<file path="src/rtl/sfr_access_ctrl_pkg.sv">
// Shared constants for the SFR access controller.
//  - SFR byte addresses of the core-side SFR blocks (B, ACC, PSW).
//  - FSM state encoding of the access sequencer (2-bit).
//  - sfr_byte_addr(): byte address of the SFR that holds a given bit address.
package sfr_access_ctrl_pkg;

  localparam logic [7:0] SFR_PSW = 8'hD0;
  localparam logic [7:0] SFR_ACC = 8'hE0;
  localparam logic [7:0] SFR_B   = 8'hF0;

  typedef enum logic [1:0] {
    SFRA_IDLE  = 2'd0,
    SFRA_READ  = 2'd1,
    SFRA_WRITE = 2'd2,
    SFRA_RESP  = 2'd3
  } sfra_state_e;

  function automatic logic [7:0] sfr_byte_addr(input logic [7:0] bit_addr);
    return {bit_addr[7:3], 3'b000};
  endfunction

endpackage

</file>
<file path="src/rtl/sfr_access_ctrl_if.sv">
// Request/response and SFR-bus signal bundle of the SFR access controller.
//  master : the controller (accepts req_*, returns rsp_*, drives sfr_* strobes,
//           receives sfr_data_in)
//  slave  : the surroundings (execute unit + SFR blocks), opposite directions
interface sfr_access_ctrl_if;

  logic       req_valid;
  logic       req_ready;
  logic       req_write;
  logic       req_bit;
  logic [7:0] req_addr;
  logic [7:0] req_wdata;
  logic       req_wbit;
  logic       rsp_valid;
  logic [7:0] rsp_rdata;
  logic       rsp_rbit;
  logic [7:0] sfr_addr;
  logic [7:0] sfr_data_out;
  logic       sfr_write_en;
  logic       sfr_write_bit_en;
  logic       sfr_bit_out;
  logic [7:0] sfr_data_in;

  modport master (
    input  req_valid, req_write, req_bit, req_addr, req_wdata, req_wbit, sfr_data_in,
    output req_ready, rsp_valid, rsp_rdata, rsp_rbit,
           sfr_addr, sfr_data_out, sfr_write_en, sfr_write_bit_en, sfr_bit_out
  );

  modport slave (
    output req_valid, req_write, req_bit, req_addr, req_wdata, req_wbit, sfr_data_in,
    input  req_ready, rsp_valid, rsp_rdata, rsp_rbit,
           sfr_addr, sfr_data_out, sfr_write_en, sfr_write_bit_en, sfr_bit_out
  );

endinterface

</file>
<file path="src/rtl/sfr_access_ctrl_bit_merge.sv">
// sfr_bit_merge: combinational bit extract / bit insert on an SFR byte.
//  byte_in  in  8  byte read from the SFR bus
//  idx      in  3  bit index
//  bit_out  out 1  byte_in[idx]
// With SFR_BIT_RMW_EN defined the insert path is also built:
//  bit_in   in  1  replacement bit
//  byte_out out 8  byte_in with bit idx replaced by bit_in
module sfr_bit_merge (
`ifdef SFR_BIT_RMW_EN
  input  logic       bit_in,
  output logic [7:0] byte_out,
`endif
  input  logic [7:0] byte_in,
  input  logic [2:0] idx,
  output logic       bit_out
);

  assign bit_out = byte_in[idx];

`ifdef SFR_BIT_RMW_EN
  always_comb begin
    byte_out      = byte_in;
    byte_out[idx] = bit_in;
  end
`endif

endmodule

</file>
<file path="src/rtl/sfr_access_ctrl.sv">
// sfr_access_ctrl: core-side SFR bus initiator. Turns one CPU SFR request
// (byte/bit, read/write) into sequenced addr/data/write strobes and returns
// read data after READ_LATENCY cycles (legal 1..15).
//  clock  in  single clock, posedge
//  reset  in  asynchronous, active-low
//  bus    sfr_access_ctrl_if.master: req_* / rsp_* handshake and sfr_* bus
// Build option: SFR_BIT_RMW_EN -- bit writes run as read-modify-write with a
// byte write strobe; sfr_write_bit_en is tied low.
module sfr_access_ctrl
  import sfr_access_ctrl_pkg::*;
#(
  parameter int unsigned READ_LATENCY = 1
) (
  input  logic               clock,
  input  logic               reset,
  sfr_access_ctrl_if.master  bus
);

  localparam logic [3:0] CNT_LOAD = 4'(READ_LATENCY - 1);

  sfra_state_e state, state_next;

  logic [3:0] cnt;
  logic [2:0] idx_q;
  logic       wbit_q;
  logic       ready_q;
  logic [7:0] addr_q;
  logic [7:0] data_q;
  logic       bit_out_q;
  logic [7:0] rdata_q;
  logic       rbit_q;
  logic       accept;
  logic       go_write;
  logic       sel_bit;
`ifdef SFR_BIT_RMW_EN
  logic       rmw_q;
  logic [7:0] merged;
`else
  logic       bit_q;
`endif

  sfr_bit_merge u_bit_merge (
`ifdef SFR_BIT_RMW_EN
    .bit_in   (wbit_q),
    .byte_out (merged),
`endif
    .byte_in  (bus.sfr_data_in),
    .idx      (idx_q),
    .bit_out  (sel_bit)
  );

  assign accept = (state == SFRA_IDLE) && bus.req_valid && ready_q;

  // Bit writes take the read path first when they are done as RMW.
`ifdef SFR_BIT_RMW_EN
  assign go_write = bus.req_write && !bus.req_bit;
`else
  assign go_write = bus.req_write;
`endif

  always_comb begin
    state_next = state;
    case (state)
      SFRA_IDLE:  if (accept) state_next = go_write ? SFRA_WRITE : SFRA_READ;
      SFRA_READ: begin
        if (cnt == '0) begin
`ifdef SFR_BIT_RMW_EN
          state_next = rmw_q ? SFRA_WRITE : SFRA_RESP;
`else
          state_next = SFRA_RESP;
`endif
        end
      end
      SFRA_WRITE: state_next = SFRA_RESP;
      SFRA_RESP:  state_next = SFRA_IDLE;
      default:    state_next = SFRA_IDLE;
    endcase
  end

  always_ff @(posedge clock or negedge reset) begin
    if (!reset) state <= SFRA_IDLE;
    else        state <= state_next;
  end

  // req_ready is registered so that it is low while reset is held and rises
  // on the first edge after release; otherwise it tracks state == IDLE.
  always_ff @(posedge clock or negedge reset) begin
    if (!reset) begin
      ready_q   <= 1'b0;
      cnt       <= '0;
      idx_q     <= '0;
      wbit_q    <= 1'b0;
      addr_q    <= '0;
      data_q    <= '0;
      bit_out_q <= 1'b0;
      rdata_q   <= '0;
      rbit_q    <= 1'b0;
`ifdef SFR_BIT_RMW_EN
      rmw_q     <= 1'b0;
`else
      bit_q     <= 1'b0;
`endif
    end else begin
      ready_q <= (state_next == SFRA_IDLE);

      if (accept) begin
        idx_q  <= bus.req_addr[2:0];
        wbit_q <= bus.req_wbit;
        cnt    <= CNT_LOAD;
`ifdef SFR_BIT_RMW_EN
        rmw_q  <= bus.req_write && bus.req_bit;
`else
        bit_q  <= bus.req_bit;
`endif
        if (go_write) begin
          addr_q <= bus.req_addr;
          data_q <= bus.req_wdata;
          if (bus.req_bit) bit_out_q <= bus.req_wbit;
        end else begin
          addr_q <= bus.req_bit ? sfr_byte_addr(bus.req_addr) : bus.req_addr;
        end
      end

      if (state == SFRA_READ) begin
        if (cnt != '0) begin
          cnt <= cnt - 4'd1;
        end else begin
`ifdef SFR_BIT_RMW_EN
          if (rmw_q) begin
            data_q <= merged;
          end else begin
            rdata_q <= bus.sfr_data_in;
            rbit_q  <= sel_bit;
          end
`else
          rdata_q <= bus.sfr_data_in;
          rbit_q  <= sel_bit;
`endif
        end
      end

      if (state == SFRA_WRITE) begin
        rdata_q <= data_q;
        rbit_q  <= wbit_q;
      end
    end
  end

  assign bus.req_ready    = ready_q;
  assign bus.rsp_valid    = (state == SFRA_RESP);
  assign bus.rsp_rdata    = rdata_q;
  assign bus.rsp_rbit     = rbit_q;
  assign bus.sfr_addr     = addr_q;
  assign bus.sfr_data_out = data_q;
  assign bus.sfr_bit_out  = bit_out_q;
  assign bus.sfr_write_en = (state == SFRA_WRITE);
`ifdef SFR_BIT_RMW_EN
  assign bus.sfr_write_bit_en = 1'b0;
`else
  assign bus.sfr_write_bit_en = (state == SFRA_WRITE) && bit_q;
`endif

endmodule

</file>
<file path="src/flat_wrapper.sv">
// flat-port wrapper written by rule: the top's interface ports become plain ports
module sfr_access_ctrl_flat import sfr_access_ctrl_pkg::*;
#(
  parameter int unsigned READ_LATENCY = 1
)
  (clock, reset, bus_req_valid, bus_req_write, bus_req_bit, bus_req_addr, bus_req_wdata, bus_req_wbit, bus_sfr_data_in, bus_req_ready, bus_rsp_valid, bus_rsp_rdata, bus_rsp_rbit, bus_sfr_addr, bus_sfr_data_out, bus_sfr_write_en, bus_sfr_write_bit_en, bus_sfr_bit_out);
  sfr_access_ctrl_if bus_i ();
  input  logic clock;
  input  logic reset;
  input wire logic [$bits(bus_i.req_valid)-1:0] bus_req_valid;
  input wire logic [$bits(bus_i.req_write)-1:0] bus_req_write;
  input wire logic [$bits(bus_i.req_bit)-1:0] bus_req_bit;
  input wire logic [$bits(bus_i.req_addr)-1:0] bus_req_addr;
  input wire logic [$bits(bus_i.req_wdata)-1:0] bus_req_wdata;
  input wire logic [$bits(bus_i.req_wbit)-1:0] bus_req_wbit;
  input wire logic [$bits(bus_i.sfr_data_in)-1:0] bus_sfr_data_in;
  output wire logic [$bits(bus_i.req_ready)-1:0] bus_req_ready;
  output wire logic [$bits(bus_i.rsp_valid)-1:0] bus_rsp_valid;
  output wire logic [$bits(bus_i.rsp_rdata)-1:0] bus_rsp_rdata;
  output wire logic [$bits(bus_i.rsp_rbit)-1:0] bus_rsp_rbit;
  output wire logic [$bits(bus_i.sfr_addr)-1:0] bus_sfr_addr;
  output wire logic [$bits(bus_i.sfr_data_out)-1:0] bus_sfr_data_out;
  output wire logic [$bits(bus_i.sfr_write_en)-1:0] bus_sfr_write_en;
  output wire logic [$bits(bus_i.sfr_write_bit_en)-1:0] bus_sfr_write_bit_en;
  output wire logic [$bits(bus_i.sfr_bit_out)-1:0] bus_sfr_bit_out;
  assign bus_i.req_valid = bus_req_valid;
  assign bus_i.req_write = bus_req_write;
  assign bus_i.req_bit = bus_req_bit;
  assign bus_i.req_addr = bus_req_addr;
  assign bus_i.req_wdata = bus_req_wdata;
  assign bus_i.req_wbit = bus_req_wbit;
  assign bus_i.sfr_data_in = bus_sfr_data_in;
  assign bus_req_ready = bus_i.req_ready;
  assign bus_rsp_valid = bus_i.rsp_valid;
  assign bus_rsp_rdata = bus_i.rsp_rdata;
  assign bus_rsp_rbit = bus_i.rsp_rbit;
  assign bus_sfr_addr = bus_i.sfr_addr;
  assign bus_sfr_data_out = bus_i.sfr_data_out;
  assign bus_sfr_write_en = bus_i.sfr_write_en;
  assign bus_sfr_write_bit_en = bus_i.sfr_write_bit_en;
  assign bus_sfr_bit_out = bus_i.sfr_bit_out;
  sfr_access_ctrl #(.READ_LATENCY(READ_LATENCY)) u_core (.clock(clock), .reset(reset), .bus(bus_i));
endmodule
</file>
<file path="config.mk">
export PLATFORM = asap7
export DESIGN_NAME = sfr_access_ctrl_flat
export DESIGN_NICKNAME = d
export VERILOG_FILES = /design/src/rtl/sfr_access_ctrl_pkg.sv /design/src/rtl/sfr_access_ctrl_if.sv /design/src/rtl/sfr_access_ctrl_bit_merge.sv /design/src/rtl/sfr_access_ctrl.sv /design/src/flat_wrapper.sv
export SDC_FILE = /design/constraint.sdc
export NUM_CORES = 1
export LEC_CHECK = 0
export BUFFER_PORTS_ARGS = -buffer_cell BUFx2_ASAP7_75t_R
export CAP_MARGIN = 10
export CORE_UTILIZATION = 30
export CORNER = WC
export CTS_BUF_LIST = BUFx4_ASAP7_75t_R BUFx8_ASAP7_75t_R BUFx16f_ASAP7_75t_R
export CTS_CLUSTER_DIAMETER = 10
export DETAILED_ROUTE_END_ITERATION = 7
export SYNTH_ARGS = -nofsm -noshare
export SYNTH_HDL_FRONTEND = slang
export SYNTH_HIERARCHICAL = 1
export SYNTH_MINIMUM_KEEP_SIZE = 0
export SYNTH_SLANG_ARGS = --single-unit
</file>
<file path="constraint.sdc">
# times in ps, capacitances in fF
create_clock -name clock -period 400 [get_ports clock]
set_input_delay 60 -clock clock [delete_from_list [all_inputs] [get_ports clock]]
set_output_delay 60 -clock clock [all_outputs]
set_load 5 [all_outputs]
</file>
# Word level (Yosys, flattened, before mapping)
# Index checks and enable logic that the tools add are counted.
# word_totals
ff_bits	38
output_inout_bits	30
# classes
addsub	1
n_lt_le_gt_ge	1
n_eq_ne	4
mux	17
n_reduce_logical	11
# ops
op	count
$mux 8	3
$mux 4	3
$pmux 2 s4	1
$mux 2	3
$mux 3	2
$eq 2x2->1 const B	2
$logic_not 2->1	2
$logic_not 4->1	1
$lt 3x4->1 const B	1
$mux 1	4
$reduce_and 2->1	2
$reduce_bool 4->1	1
$sub 4x1->4 const B	1
$bmux 1 s3	1
$logic_and 1x1->1	3
$reduce_and 3->1	1
$eq 2x1->1 const B	1
$ne 2x2->1 const B	1
$reduce_bool 2->1	1

# Logic depth before layout (Yosys ltp)
# Gate-level depths: netlist (run 1).
# depth
ltp_word	6
mapped_depth	9
mapped_depth_nobuf	8

# Cells and area by module
# The synthesis (run 1) kept the hierarchy.
# by_module_without_submodules
module	instances	cells_each	area_per_inst_um2
sfr_access_ctrl	1	189	26.579
sfr_bit_merge	1	18	1.545

# Worst setup path after synthesis (run 1)
# Ideal clock, no wire load.
# synth_path
kind	register -> register
startpoint	register u_core.idx_q[1]
endpoint	register u_core.rbit_q, in the netlist u_core/bus.rsp_rbit
setup_time_ps	39.6
t_arrival_ps	360.1
required_time_ps	360.4
slack_ps	0.3
path_stages_with_launch	10
synth_period_minus_slack_ps	399.7
path_cell_list	DFFASRHQNx1 INVx1 BUFx6f NAND2x1 OA211x2 OR3x1 NAND2x2 INVx1 AO32x1 AOI21x1
# synth_via
elab_chain_len	5
# synth_rtl
element	line	text
start: declaration	sfr_access_ctrl.sv:24	logic [2:0] idx_q;
start signal: assignment	sfr_access_ctrl.sv:107	idx_q <= bus.req_addr[2:0];
$bmux 1 s3	sfr_access_ctrl_bit_merge.sv:18	assign bit_out = byte_in[idx];
$mux 1 (implied by the code)	sfr_access_ctrl_bit_merge.sv:18	
net u_core.sel_bit	sfr_access_ctrl.sv:34	logic sel_bit;
$mux 1	sfr_access_ctrl.sv:125	if (cnt != '0) begin
$mux 1	sfr_access_ctrl.sv:124	if (state == SFRA_READ) begin
$mux 1	sfr_access_ctrl.sv:142	if (state == SFRA_WRITE) begin
end signal: assignment	sfr_access_ctrl.sv:137	rbit_q <= sel_bit;
end signal: assignment	sfr_access_ctrl.sv:144	rbit_q <= wbit_q;
end: declaration	sfr_access_ctrl.sv:31	logic rbit_q;
# The timed path passes the listed nets, and every way through them passes these cells. The select of a mux whose other input is x is not followed.
# A chain may end at the register's enable or synchronous reset.

# Worst setup path after layout (run 1)
# Same ends and word-level chain as after synthesis.

==> flow_results.org, run 1 <==
** Global routing
- After global routing the overflow that remains totals 0.
- Total routing usage reported by global routing :: 0.0562
- Number of global-route vias before repair :: 2,102
- Largest net degree at the start of global routing :: 27
- The first global-routing pass estimated 981 µm of wire.

** Yosys
- Part of the Yosys area used for sequential elements :: 0.512
- Number of warnings printed during yosys synthesis :: 34
- Total of flip-flops plus latches after synthesis :: 38
- Summed instance area of the synthesized netlist :: 28.1 µm²
- Synthesis handed over a netlist of 207 instances.
- Most used flip-flop cell after synthesis :: DFFASRHQNx1_ASAP7_75t_R
- Yosys attributes the largest share of cell area to DFFASRHQNx1_ASAP7_75t_R (51%), INVx1_ASAP7_75t_R (7.9%), AO21x1_ASAP7_75t_R (6.2%).
- Fraction of synthesis flops using an asynchronous set or reset pin :: 1.00
- Area share of the leading cell type in the synthesized netlist :: 0.512
- After synthesis, the netlist uses 25 different library cells.
- Post-Syn Area per Cell :: 0.136 µm²
- The largest total area in the synthesized netlist belongs to DFFASRHQNx1_ASAP7_75t_R.

** STA
- On the final layout, the worst hold slack is 7.11 ps.
- Setup repair after global routing missed its margin :: true
- Minimum clock period :: 395 ps
- Timing would allow up to 2530 MHz.
- Setup slack of the critical path after layout :: 5.30 ps
- Setup-violating endpoint count in the final report :: 0
- Headroom to the max-slew limit came out at 0.576.
- Worst Clk Skew :: 4.51 ps
- Max Slew Vio Count :: 0
- Transition time of the tightest slew-check pin :: 136 ps
- Part of the cycle the worst path needs :: 0.987
- The final hold violation count came to 0.

** Power and ir drop
- Maximum resistive drop on vdd :: 2540 µV
- For this design the ratio of total power to cell area is 14,300 mW/mm².
- Lkg Pwr :: 0.322 µW
- The design draws 529 µW.

** Worst setup path
- The signal on the critical path passes through INVx2 -> NAND2x1 -> OA211x2 -> OR3x1 -> NAND2x2 -> INVx1 -> AO32x1 -> AOI21x1.
- Slowest cell on the critical path :: DFFASRHQNx1_ASAP7_75t_R
- Data arrives at the worst endpoint at 445 ps.
- Startpoint-to-endpoint class of the critical path :: flop to flop
- At the worst endpoint, the required time is 450 ps.
- Along the worst path, the maximum fanout reaches 8.
- The worst register-to-register path begins at u_core/idx_q[1]$_DFFE_PN0P_.
- Among cell families on the critical path, the largest total delay comes from compound AO/OA/AOI/OAI gates.
- Buffering stage count on the worst path with inverters included :: 2
- Longest individual stage delay on the worst path :: 101 ps
- Critical path startpoint :: u_core/idx_q[1]$_DFFE_PN0P_
- STA classifies the critical path startpoint as a flop.
- Worst Setup End Kind :: flop

** Route
- Drt first pass iters :: 4
- M2 Routed Length :: 232 µm
- Total vias in the final route :: 2,193
- The count of nets left with antenna violations once routing finished came out at 0.
- After detailed routing, the M3 layer carries 292 µm of wire.
- After detailed routing, the average wire length per cell comes to 1.60 µm.
- Total length of routed M4 wires :: 55 µm
- In the routed layout, each cell is associated on average with a via count of 5.71.
- The routed design has 614 µm of wire.
- Initial drt markers :: 32
- After detailed routing, the number of remaining DRC violations is 0.

** Floorplan
- During I/O placement, the number of pins put on the boundary was 60.
- Chip Height :: 11.7 µm
- In this run the horizontal extent of the chip is 11.7 µm.
- Core region area :: 90.8 µm²
- Starting density of the core :: 0.310
- Row Count :: 35
- DIE AREA :: 136 µm²

** Clock network
- Total number of clock tree sinks :: 38
- Clock transition at the register clock pins on the worst setup and hold paths after CTS :: 33 ps
- CTS tree :: built
- Counting the buffers created by CTS gives 5.
- The clock tree synthesis step divided the H-tree into 2 levels.
- Clock latency on the worst-skew pair, taken at its later pin, is 79 ps.
- The tree is rooted in a BUFx4_ASAP7_75t_R.
- Maximum buffer depth of the clock tree :: 2

** Job
- Total of max-cap violations :: 0

** Outcome
- The flow ran to the end, and the final reports show no timing, DRC or antenna violations.

** Place
- Port buffering added 59 buffers.
- The wire-length estimate of the detail-placed layout is 467 µm.
- The congestion estimate from routability-driven global placement came to 0.540.
- In this run, placement finished with an instance count of 374.
- Minimum setup slack after placement :: -15.7 ps

** Cells and area
- Relative to the synthesized area, the layout overhead comes to 31.4%.
- Number of standard cells in the layout, taps in and fillers out :: 384
- Of the cells placed in the final design, the portion with a size suffix greater than 1 is 0.331.
- In the final design database the tool counted 344 nets.
- Diodes inserted :: 0

** Hold path
- Startpoint of the most critical hold path :: bus_req_addr[5]
- Tightest Hold Check Type :: primary input to flop
[state kept, by name, summed over array words and instances, names as in the netlist]
name	count
u_core/state	2
u_core/bus.sfr_data_out	8
u_core/wbit_q	1
u_core/bus.req_ready	1
u_core/bus.sfr_addr	8
u_core/cnt	4
u_core/bus.sfr_bit_out	1
u_core/bus.rsp_rbit	1
u_core/idx_q	3
u_core/bus.rsp_rdata	8
u_core/bit_q	1
[cells in the mapped netlist, drive strengths merged (4+ instances only)]
cell type and n:
INV 54, DFFASRHQN 38, AO21 20, NOR2 14, BUF 10, NAND2 10
AND3 9, AO32 9, AOI21 9, OR3 9, OA21 8, AND2 4
OA211 4
[metrics by stage]
step	util	TNS (ps)	instance area, µm²
floorplan	-	0	29.7
global placement	0.395	-5.46	35.9
detailed placement	0.395	-15.7	35.9
CTS	0.405	0	36.8
global route	0.407	-11.4	37.0
finish	0.407	0	37.0
[final cells by class]
cell class	count	area [µm²]
Fill cell	516	53.9
Timing Repair Buffer	73	5.44
Multi-Input combinational cell	104	10.2
Inverter	54	2.45
Tie cell	38	1.66
Clock buffer	7	0.714
Sequential cell	38	14.4
Tap cell	70	2.04
[worst paths after layout]
check / cells past startpoint / slack [ps] / endpoint
max in group asynchronous: 3 / 260 / u_core/bus.rsp_rdata[6]$_DFFE_PN0P_
worst max-delay path: 8 / 5 / u_core/bus.rsp_rbit$_DFFE_PN0P_
min in group asynchronous: 2 / 14 / u_core/bus.sfr_addr[6]$_DFFE_PN0P_
worst max register to register: 8 / 5 / u_core/bus.rsp_rbit$_DFFE_PN0P_
worst min-delay path: 2 / 7 / u_core/bus.sfr_addr[5]$_DFFE_PN0P_
worst min register to register: 1 / 84 / u_core/bus.rsp_rdata[6]$_DFFE_PN0P_
[logic make-up (layout without fill, tap and decap cells)]
family | Yosys count | count (layout) | share of synthesized area
compound gates | 52 | 52 | 0.191
flops | 38 | 38 | 0.512
other cells | 1 | 38 | 0.00156
buf+inv | 64 | 134 | 0.124
simple gates | 52 | 52 | 0.172
[metal layers]
metal,up-vias,share of wire,track usage
M3,125,0.48,0.113
M6,0,0,0
M4,38,0.090,0.0254
M1,835,-,-
M2,1195,0.38,0.116
M7,-,0,0
M5,0,0.055,0.0202
[timing repair]
| action | in CTS | in global routing |
|---|---|---|
| pin swaps | 0 | 6 |
| hold buffers | 1 | 0 |
| resized for setup | 2 | 3 |
| setup buffers | 1 | 1 |
| setup endpoints to repair | 2 | 8 |
| endpoints found under the hold margin | 17 | 0 |
[worst reg2reg max path, stage by stage, from the launching register on]
cell	delay, ps
DFFASRHQNx1_ASAP7_75t_R	101
INVx2_ASAP7_75t_R	40
NAND2x1_ASAP7_75t_R	17
OA211x2_ASAP7_75t_R	56
OR3x1_ASAP7_75t_R	55
NAND2x2_ASAP7_75t_R	18
INVx1_ASAP7_75t_R	12
AO32x1_ASAP7_75t_R	46
AOI21x1_ASAP7_75t_R	20
[power by group]
| part | total (µW) | switching (µW) | leakage (µW) | internal, µW |
|---|---|---|---|---|
| registers | 180 | 29.7 | 0.0895 | 150 |
| clock network | 51.8 | 27.2 | 0.0116 | 24.6 |
| logic | 297 | 173 | 0.221 | 124 |
| total | 529 | 230 | 0.322 | 298 |
[layout by cell type, fill, tap and decap left out, drive strengths merged]
master and n:
OA21 8, AND2 4, AND4 2, NOR3 1
OR3 9, NAND2 10, AO21 20, OR4 1
TIEHI 38, AO32 9, DFFASRHQN 38, AOI21 9
NOR2 14, INV 54, OA211 4, OAI21 2
BUF 80, AND3 9, OR5 2
Power figures use the tool's default switching activity.
==> run 2, diff against run 1 <==
--- a/config.mk
+++ b/config.mk
@@ -16,4 +16,2 @@
 export SYNTH_HDL_FRONTEND = slang
-export SYNTH_HIERARCHICAL = 1
-export SYNTH_MINIMUM_KEEP_SIZE = 0
 export SYNTH_SLANG_ARGS = --single-unit
--- a/constraint.sdc
+++ b/constraint.sdc
@@ -4,2 +4,2 @@
 set_output_delay 60 -clock clock [all_outputs]
-set_load 5 [all_outputs]
+set_load 1 [all_outputs]
==> flow_results.org, run 2 <==
** Job
- Max-cap violations in this run came to 0.

** Yosys
- After technology mapping, the gate count stands at 210.
- After synthesis the cells add up to 29.3 µm².
- DFFASRHQNx1_ASAP7_75t_R takes more of the synthesized area than any other cell.
- Distinct cell type count after synthesis :: 28
- Averaged over all synthesized cells, the footprint is 0.139 µm².
- Top post-synthesis cells by area :: DFFASRHQNx1_ASAP7_75t_R (49%), AO21x1_ASAP7_75t_R (9.9%), AND3x1_ASAP7_75t_R (6.3%)
- Of the post-synthesis cell area, the dominant cell type holds 0.492.
- Fraction of synthesis flops using an asynchronous set or reset pin :: 1.00
- Most used flip-flop cell after synthesis :: DFFASRHQNx1_ASAP7_75t_R
- In this run, synthesis produced a sequential element count of 38.
- Leading cell type by number of instances after synthesis :: DFFASRHQNx1_ASAP7_75t_R
- In the synthesized netlist, the cells that appear most often are DFFASRHQNx1_ASAP7_75t_R (38), INVx1_ASAP7_75t_R (35), AO21x1_ASAP7_75t_R (33).
- Part of the Yosys area used for sequential elements :: 0.492
- For this run, the number of Yosys warnings is 1.

** Place
- Placed wire-length estimate :: 475 µm
- In this run the cell area measured after placement is 36.3 µm².
- At the end of routability-driven placement, the weighted congestion stood at 0.546.
- Port buffering added 59 buffers.

** Route
- Routed length per instance :: 1.53 µm
- Across all layers, the routed design uses 2,111 vias.
- The detailed router finished its first iteration with 61 violations.
- Routed wire length :: 592 µm
- Drt first pass iters :: 4
- Dividing the detail-routed via count by the number of cells gives 5.47.
- After detailed routing, the number of remaining DRC violations is 0.
- Once detail routing completed, the nets flagged for antenna violations numbered 0.

** Worst setup path
- Worst-path maximum fanout :: 10
- Slowest cell on the critical path :: DFFASRHQNx1_ASAP7_75t_R
- Buffering stage count on the worst path with inverters included :: 2
- Cell Chain, Critical Path :: BUFx3 -> NAND2x2 -> NOR2x1 -> BUFx2
- Reg2reg setup slack :: 23 ps
- Critical Path Source Type :: flop
- STA classifies the critical path endpoint as an output port.
- Startpoint-to-endpoint class of the critical path :: flop to output port
- For the worst setup path, the data required time is 340 ps.
- Delay-heaviest family, CP :: flip-flops
- Data on the critical path arrives at its endpoint at 320 ps.
- Longest individual stage delay on the worst path :: 108 ps

** Power and ir drop
- Clock power share :: 0.119
- Share of total power in sequential cells :: 0.352
- Combinational cell fraction of total power :: 0.529
- Lkg Pwr :: 0.343 µW
- Internal :: 299 µW
- Of the total power, the share spent switching nets is 0.359.
- Summed over all nets, the switching power comes to 167 µW.
- In this run the power density over the cells is 12,500 mW/mm².
- Maximum resistive drop on vdd :: 3060 µV

** Clock network
- Total clock buffers created by CTS :: 5
- Clock-pin slew was measured on the worst setup and hold paths at 34 ps.
- Clock latency reported for the late side of the worst-skew pair :: 78 ps
- Total number of clock tree sinks :: 38
- No sink is reached through more buffers than the 2 on the longest clock path.
- The H-tree was split into 2 levels.
- After clock tree synthesis, the repair step resized 0 gates.
- TritonCTS built the clock tree.
- Clock root buffer :: BUFx4_ASAP7_75t_R

** Cells and area
- The area growth from synthesis to layout is 27.8%.
- Post-layout nets :: 343
- In the final layout, the share of cells above drive strength 1 is 0.366.
- Diodes inserted :: 0
- Most used cells in the layout excluding fill and tap cells :: BUFx2_ASAP7_75t_R (68), DFFASRHQNx1_ASAP7_75t_R (38), TIEHIx1_ASAP7_75t_R (38)
- Area of all placed cells without fillers :: 37.4 µm²
- Most common cell after layout, fill and taps aside :: BUFx2_ASAP7_75t_R

** Floorplan
- The core region is 95.5 µm².
- Starting density of the core :: 0.307
- # IOs :: 60
- Row Count :: 36
- DIE AREA :: 141 µm²
- From bottom edge to top edge, the die measures 11.9 µm.
- The die is 11.9 µm wide.

** STA
- Headroom to the max-slew limit came out at 0.565.
- Post-route setup TNS :: 0 ps
- Number of failing hold endpoints at the final stage :: 0
- Transition time of the tightest slew-check pin :: 139 ps
- For the finished layout, the period the worst path requires is 380 ps.
- The number of slew-limit violations in the final report is 0.
- Static timing analysis puts the maximum clock frequency at 2630 MHz.
- Part of the cycle the worst path needs :: 0.951
- Setup repair after global routing missed its margin :: false
- Clock skew on the completed layout was measured at 4.34 ps.
- Setup violations remaining at the end of the flow were counted as 0.

** Global routing
- Largest net degree at the start of global routing :: 21
- Total routing usage reported by global routing :: 0.0550
- The number of global-route vias before repair is 2,063.
- Global route overflow :: 0
- The first global-routing pass estimated 976 µm of wire.

** Outcome
- Outcome :: complete, no violations

** Hold path
- The path class of the tightest hold or removal check is primary input to flop.
[run 2: changes by cell type after synthesis, moves of 8 or more]
| cell | change |
|---|---|
| INVx1_ASAP7_75t_R | -16 |
| AO32x1_ASAP7_75t_R | -9 |
| AND3x1_ASAP7_75t_R | +12 |
| AND2x2_ASAP7_75t_R | +9 |
| AO21x1_ASAP7_75t_R | +13 |
| AO21x2_ASAP7_75t_R | +8 |
[run 2: cell families after synthesis]
logic type / after synthesis / share of synthesized area
and+or+nand+nor: 70 / 0.223
AOI/OAI and AO/OA: 51 / 0.168
buffers and inverters: 50 / 0.115
DFF: 38 / 0.492
other: 1 / 0.00149
[run 2: area by class of cell]
cell class / count / area (µm²)
Inverter: 38 / 1.75
Tie cell: 38 / 1.66
Timing Repair Buffer: 71 / 5.22
Multi-Input combinational cell: 121 / 11.5
Clock inverter: 1 / 0.0583
Fill cell: 507 / 58.1
Tap cell: 72 / 2.10
Sequential cell: 38 / 14.4
Clock buffer: 7 / 0.787
[run 2: path summary, 6_finish.rpt]
check	depth (start not counted)	end	start
worst max-delay path	4	bus_sfr_write_bit_en	u_core.state[0]$_DFF_PN0_
worst min-delay path	2	u_core.bus.sfr_data_out[2]$_DFFE_PN0P_	bus_req_wdata[2]
worst max register to register	6	u_core.bus.rsp_rdata[3]$_DFFE_PN0P_	u_core.state[0]$_DFF_PN0_
worst min register to register	1	u_core.bus.rsp_rbit$_DFFE_PN0P_	u_core.bus.rsp_rbit$_DFFE_PN0P_
max in group asynchronous	3	u_core.bus.rsp_rdata[6]$_DFFE_PN0P_	reset
min in group asynchronous	2	u_core.bus.sfr_data_out[5]$_DFFE_PN0P_	reset
[run 2: through the flow]
| stage | std cells | power (µW) | hold slack (ps) | util | worst slack [ps] |
|---|---|---|---|---|---|
| global placement | 374 | 410 | 85.6 | 0.380 | 37.2 |
| floorplan | 247 | 361 | 31.8 | - | 42.9 |
| CTS | 385 | 471 | 4.73 | 0.391 | 9.64 |
| global route | 386 | 489 | 2.46 | 0.392 | 7.25 |
| finish | 386 | 467 | 7.19 | 0.392 | 19.6 |
| detailed placement | 374 | 412 | 83.7 | 0.380 | 31.8 |
[run 2: worst reg2reg max path, stage by stage (launching register included)]
cell                     delay (ps)
DFFASRHQNx1_ASAP7_75t_R         108
BUFx3_ASAP7_75t_R                53
NAND2x2_ASAP7_75t_R              29
BUFx2_ASAP7_75t_R                47
BUFx2_ASAP7_75t_R                48
AND3x1_ASAP7_75t_R               41
AO21x2_ASAP7_75t_R               25
[run 2: routing by layer]
| layer | part of all wire | vias to the layer above | GRT usage | wire, µm |
|---|---|---|---|---|
| M4 | 0.083 | 41 | 0.0197 | 49 |
| M7 | 0 | - | 0 | 0 |
| M3 | 0.46 | 118 | 0.105 | 271 |
| M1 | - | 837 | - | - |
| M2 | 0.40 | 1115 | 0.121 | 234 |
| M6 | 0 | 0 | 0 | 0 |
| M5 | 0.063 | 0 | 0.0255 | 37 |
[run 2: power by group through the flow]
stage	registers [µW]	logic (µW)	clock network [µW]
after floorplan	165	196	0
after global placement	167	243	0
after detailed placement	167	245	0
after CTS	165	248	57.6
after global routing	167	263	60.1
final	164	247	55.4
[run 2: repair_timing]
action                                 CTS  global route
setup endpoints to repair                2             1
hold buffers                             1             0
setup buffers                            2             1
endpoints found under the hold margin   19             0
pin swaps                                1             0
==> run 3, diff against run 2 <==
Settings changed: SYNTH_HIERARCHICAL from default to 1, SYNTH_MINIMUM_KEEP_SIZE from default to 0.
==> flow_results.org, run 3 (synthesis results as in run 1) <==
** Outcome
- The run finished with clean final reports.

** Route
- Drt first pass iters :: 3
- Wire segments on M4 add up to 53 µm in the final route.
- Initial drt markers :: 45
- For this run, design rule violations remaining after detail routing come to 0.
- Average via count per standard cell :: 5.69
- M2 Routed Length :: 236 µm
- Wires add up to 617 µm.
- The final route contains 2,179 vias.
- Total length of routed M3 wires :: 294 µm
- Once detail routing completed, the nets flagged for antenna violations numbered 0.
- Dividing the detail-routed wire length by the instance count gives 1.61 µm.

** Cells and area
- Once layout is done, the placed cells without fillers occupy 37.0 µm².
- The library cell used most frequently in the layout, excluding fill and tap cells, is BUFx2_ASAP7_75t_R.
- Layout overhead on the synthesized area :: 31.5%
- The repair_antennas step left the layout with diodes totalling 0.
- Post-layout nets :: 342
- Layout cell share with drive strength beyond 1 :: 0.329
- Most used cells in the layout excluding fill and tap cells :: BUFx2_ASAP7_75t_R (68), INVx1_ASAP7_75t_R (50), DFFASRHQNx1_ASAP7_75t_R (38), TIEHIx1_ASAP7_75t_R (38), AO21x1_ASAP7_75t_R (20)

** Worst setup path
- Data on the critical path is required at its endpoint by 451 ps.
- Arrival time worst endpoint :: 449 ps
- The worst setup path is captured at a flop.
- Worst-path maximum fanout :: 7
- Traced cell by cell, the critical path runs through INVx2 -> NAND2x1 -> OA211x2 -> OR3x1 -> NAND2x2 -> INVx1 -> AO32x1 -> AOI21x1.
- For this run, the slowest stage of the critical path takes 105 ps.
- Startpoint-to-endpoint class of the critical path :: flop to flop
- The worst setup path is launched from a flop.
- On the critical path, the stage with the largest delay is an instance of DFFASRHQNx1_ASAP7_75t_R.

** Global routing
- Number of global-route vias before repair :: 2,072
- Largest net degree at the start of global routing :: 28
- Across every metal layer, demand over resource in global routing totals 0.0581.
- Summed over all layers, the global routing overflow is 0.
- The first global-routing pass estimated 1000 µm of wire.

** STA
- Worst Clk Skew :: 5.45 ps
- Transition time of the tightest slew-check pin :: 135 ps
- Dividing the final minimum period by the clock period gives 0.993.
- Setup repair after global routing missed its margin :: true
- Setup-violating endpoint count in the final report :: 0
- Derived from the worst setup path, the maximum achievable clock frequency is 2520 MHz.
- Final hold analysis gives a worst-case slack of 2.01 ps.
- Worst relative slew slack :: 0.578
- Number of failing hold endpoints at the final stage :: 0
- Max Slew Vio Count :: 0
- Subtracting the final worst setup slack from the clock period gives 397 ps.
- Once routing completed, OpenROAD measured the worst setup slack at 2.61 ps.

** Floorplan
- Core region area :: 90.8 µm²
- # IOs :: 60
- The die is 11.7 µm wide.
- Chip Height :: 11.7 µm
- Row Count :: 35
- For this configuration, the core starts out at a cell density of 0.310.
- The floorplan step defined a die boundary enclosing 136 µm².

** Place
- The placed instances occupy a cell area of 35.9 µm².
- OpenSTA, run right after detailed placement, puts the worst setup slack at -16.8 ps.
- Placer congestion estimate :: 0.528
- The wire-length estimate of the detail-placed layout is 470 µm.
- During placement, the flow inserted port buffers numbering 59.

** Clock network
- TritonCTS built the clock tree.
- CTS H-Tree Depth :: 2
- Maximum buffer depth of the clock tree :: 2
- Clock latency reported for the late side of the worst-skew pair :: 80 ps
- Total number of clock tree sinks :: 38
- The tree is rooted in a BUFx4_ASAP7_75t_R.
- Clock transition at the register clock pins on the worst setup and hold paths after CTS :: 35 ps
- Counting the buffers created by CTS gives 5.

** Hold path
- The tightest min-delay check is of the primary input to async pin type.

** Job
- The tool flagged a number of max-cap violations equal to 0.

** Power and ir drop
- Dividing total power by cell area gives a power density of 12,800 mW/mm².
- For this design the static power due to leakage is 0.323 µW.
- IR analysis of the VDD net gives a maximum drop of 2720 µV.
## run 3: cell type report
cell class	count	area, µm²
Clock buffer	7	0.787
Clock inverter	1	0.0583
Fill cell	511	53.8
Inverter	54	2.45
Multi-Input combinational cell	104	10.3
Sequential cell	38	14.4
Tap cell	70	2.04
Tie cell	38	1.66
Timing Repair Buffer	71	5.28
## run 3: critical path: cells and delay by family (launching register included)
| kind | cells | cell delay [ps] |
|---|---|---|
| and+or+nand+nor | 3 | 92 |
| AOI/OAI and AO/OA | 3 | 120 |
| buffers and inverters | 2 | 51 |
| DFF | 1 | 105 |
## run 3: repair_timing
item,in CTS,in global routing
pin swaps,3,3
cloned,0,0
hold endpoints to repair,11,0
hold buffers,1,0
endpoints found under the setup margin,1,3
gates resized for setup,1,2
setup buffers,1,0
## run 3: path summary, 6_finish.rpt
path	slack, ps	from	end	cells past startpoint
setup / recovery	3	u_core/idx_q[1]$_DFFE_PN0P_	u_core/bus.rsp_rbit$_DFFE_PN0P_	8
hold reg to reg	84	u_core/bus.rsp_rdata[7]$_DFFE_PN0P_	u_core/bus.rsp_rdata[7]$_DFFE_PN0P_	1
max in group asynchronous	270	reset	u_core/bus.sfr_data_out[6]$_DFFE_PN0P_	3
min in group clock	6	bus_req_addr[6]	u_core/bus.sfr_addr[6]$_DFFE_PN0P_	2
setup reg to reg	3	u_core/idx_q[1]$_DFFE_PN0P_	u_core/bus.rsp_rbit$_DFFE_PN0P_	8
hold / removal	2	reset	u_core/cnt[3]$_DFF_PN0_	2
## run 3: stage by stage
step	TNS (ps)	total power [µW]	utilization	std cells
floorplan	0	354	-	244
global placement	-5.04	414	0.395	373
detailed placement	-16.8	417	0.395	373
CTS	0	476	0.406	383
global route	-8.80	496	0.407	383
finish	0	474	0.407	383
## run 3: report_power, final
group	internal (µW)	leakage [µW]	total, µW	switching (µW)
sequential	150	0.0895	179	29.5
combinational	121	0.219	238	117
clock	28.2	0.0139	56.7	28.5
total	299	0.323	474	175
## run 3: metal layers
layer  vias up  GRT usage  share of wire
M1         832          -              -
M2        1193      0.119           0.38
M3         114      0.118           0.48
M4          40     0.0275          0.086
M5           0     0.0196          0.052
M6           0          0              0
M7           -          0              0
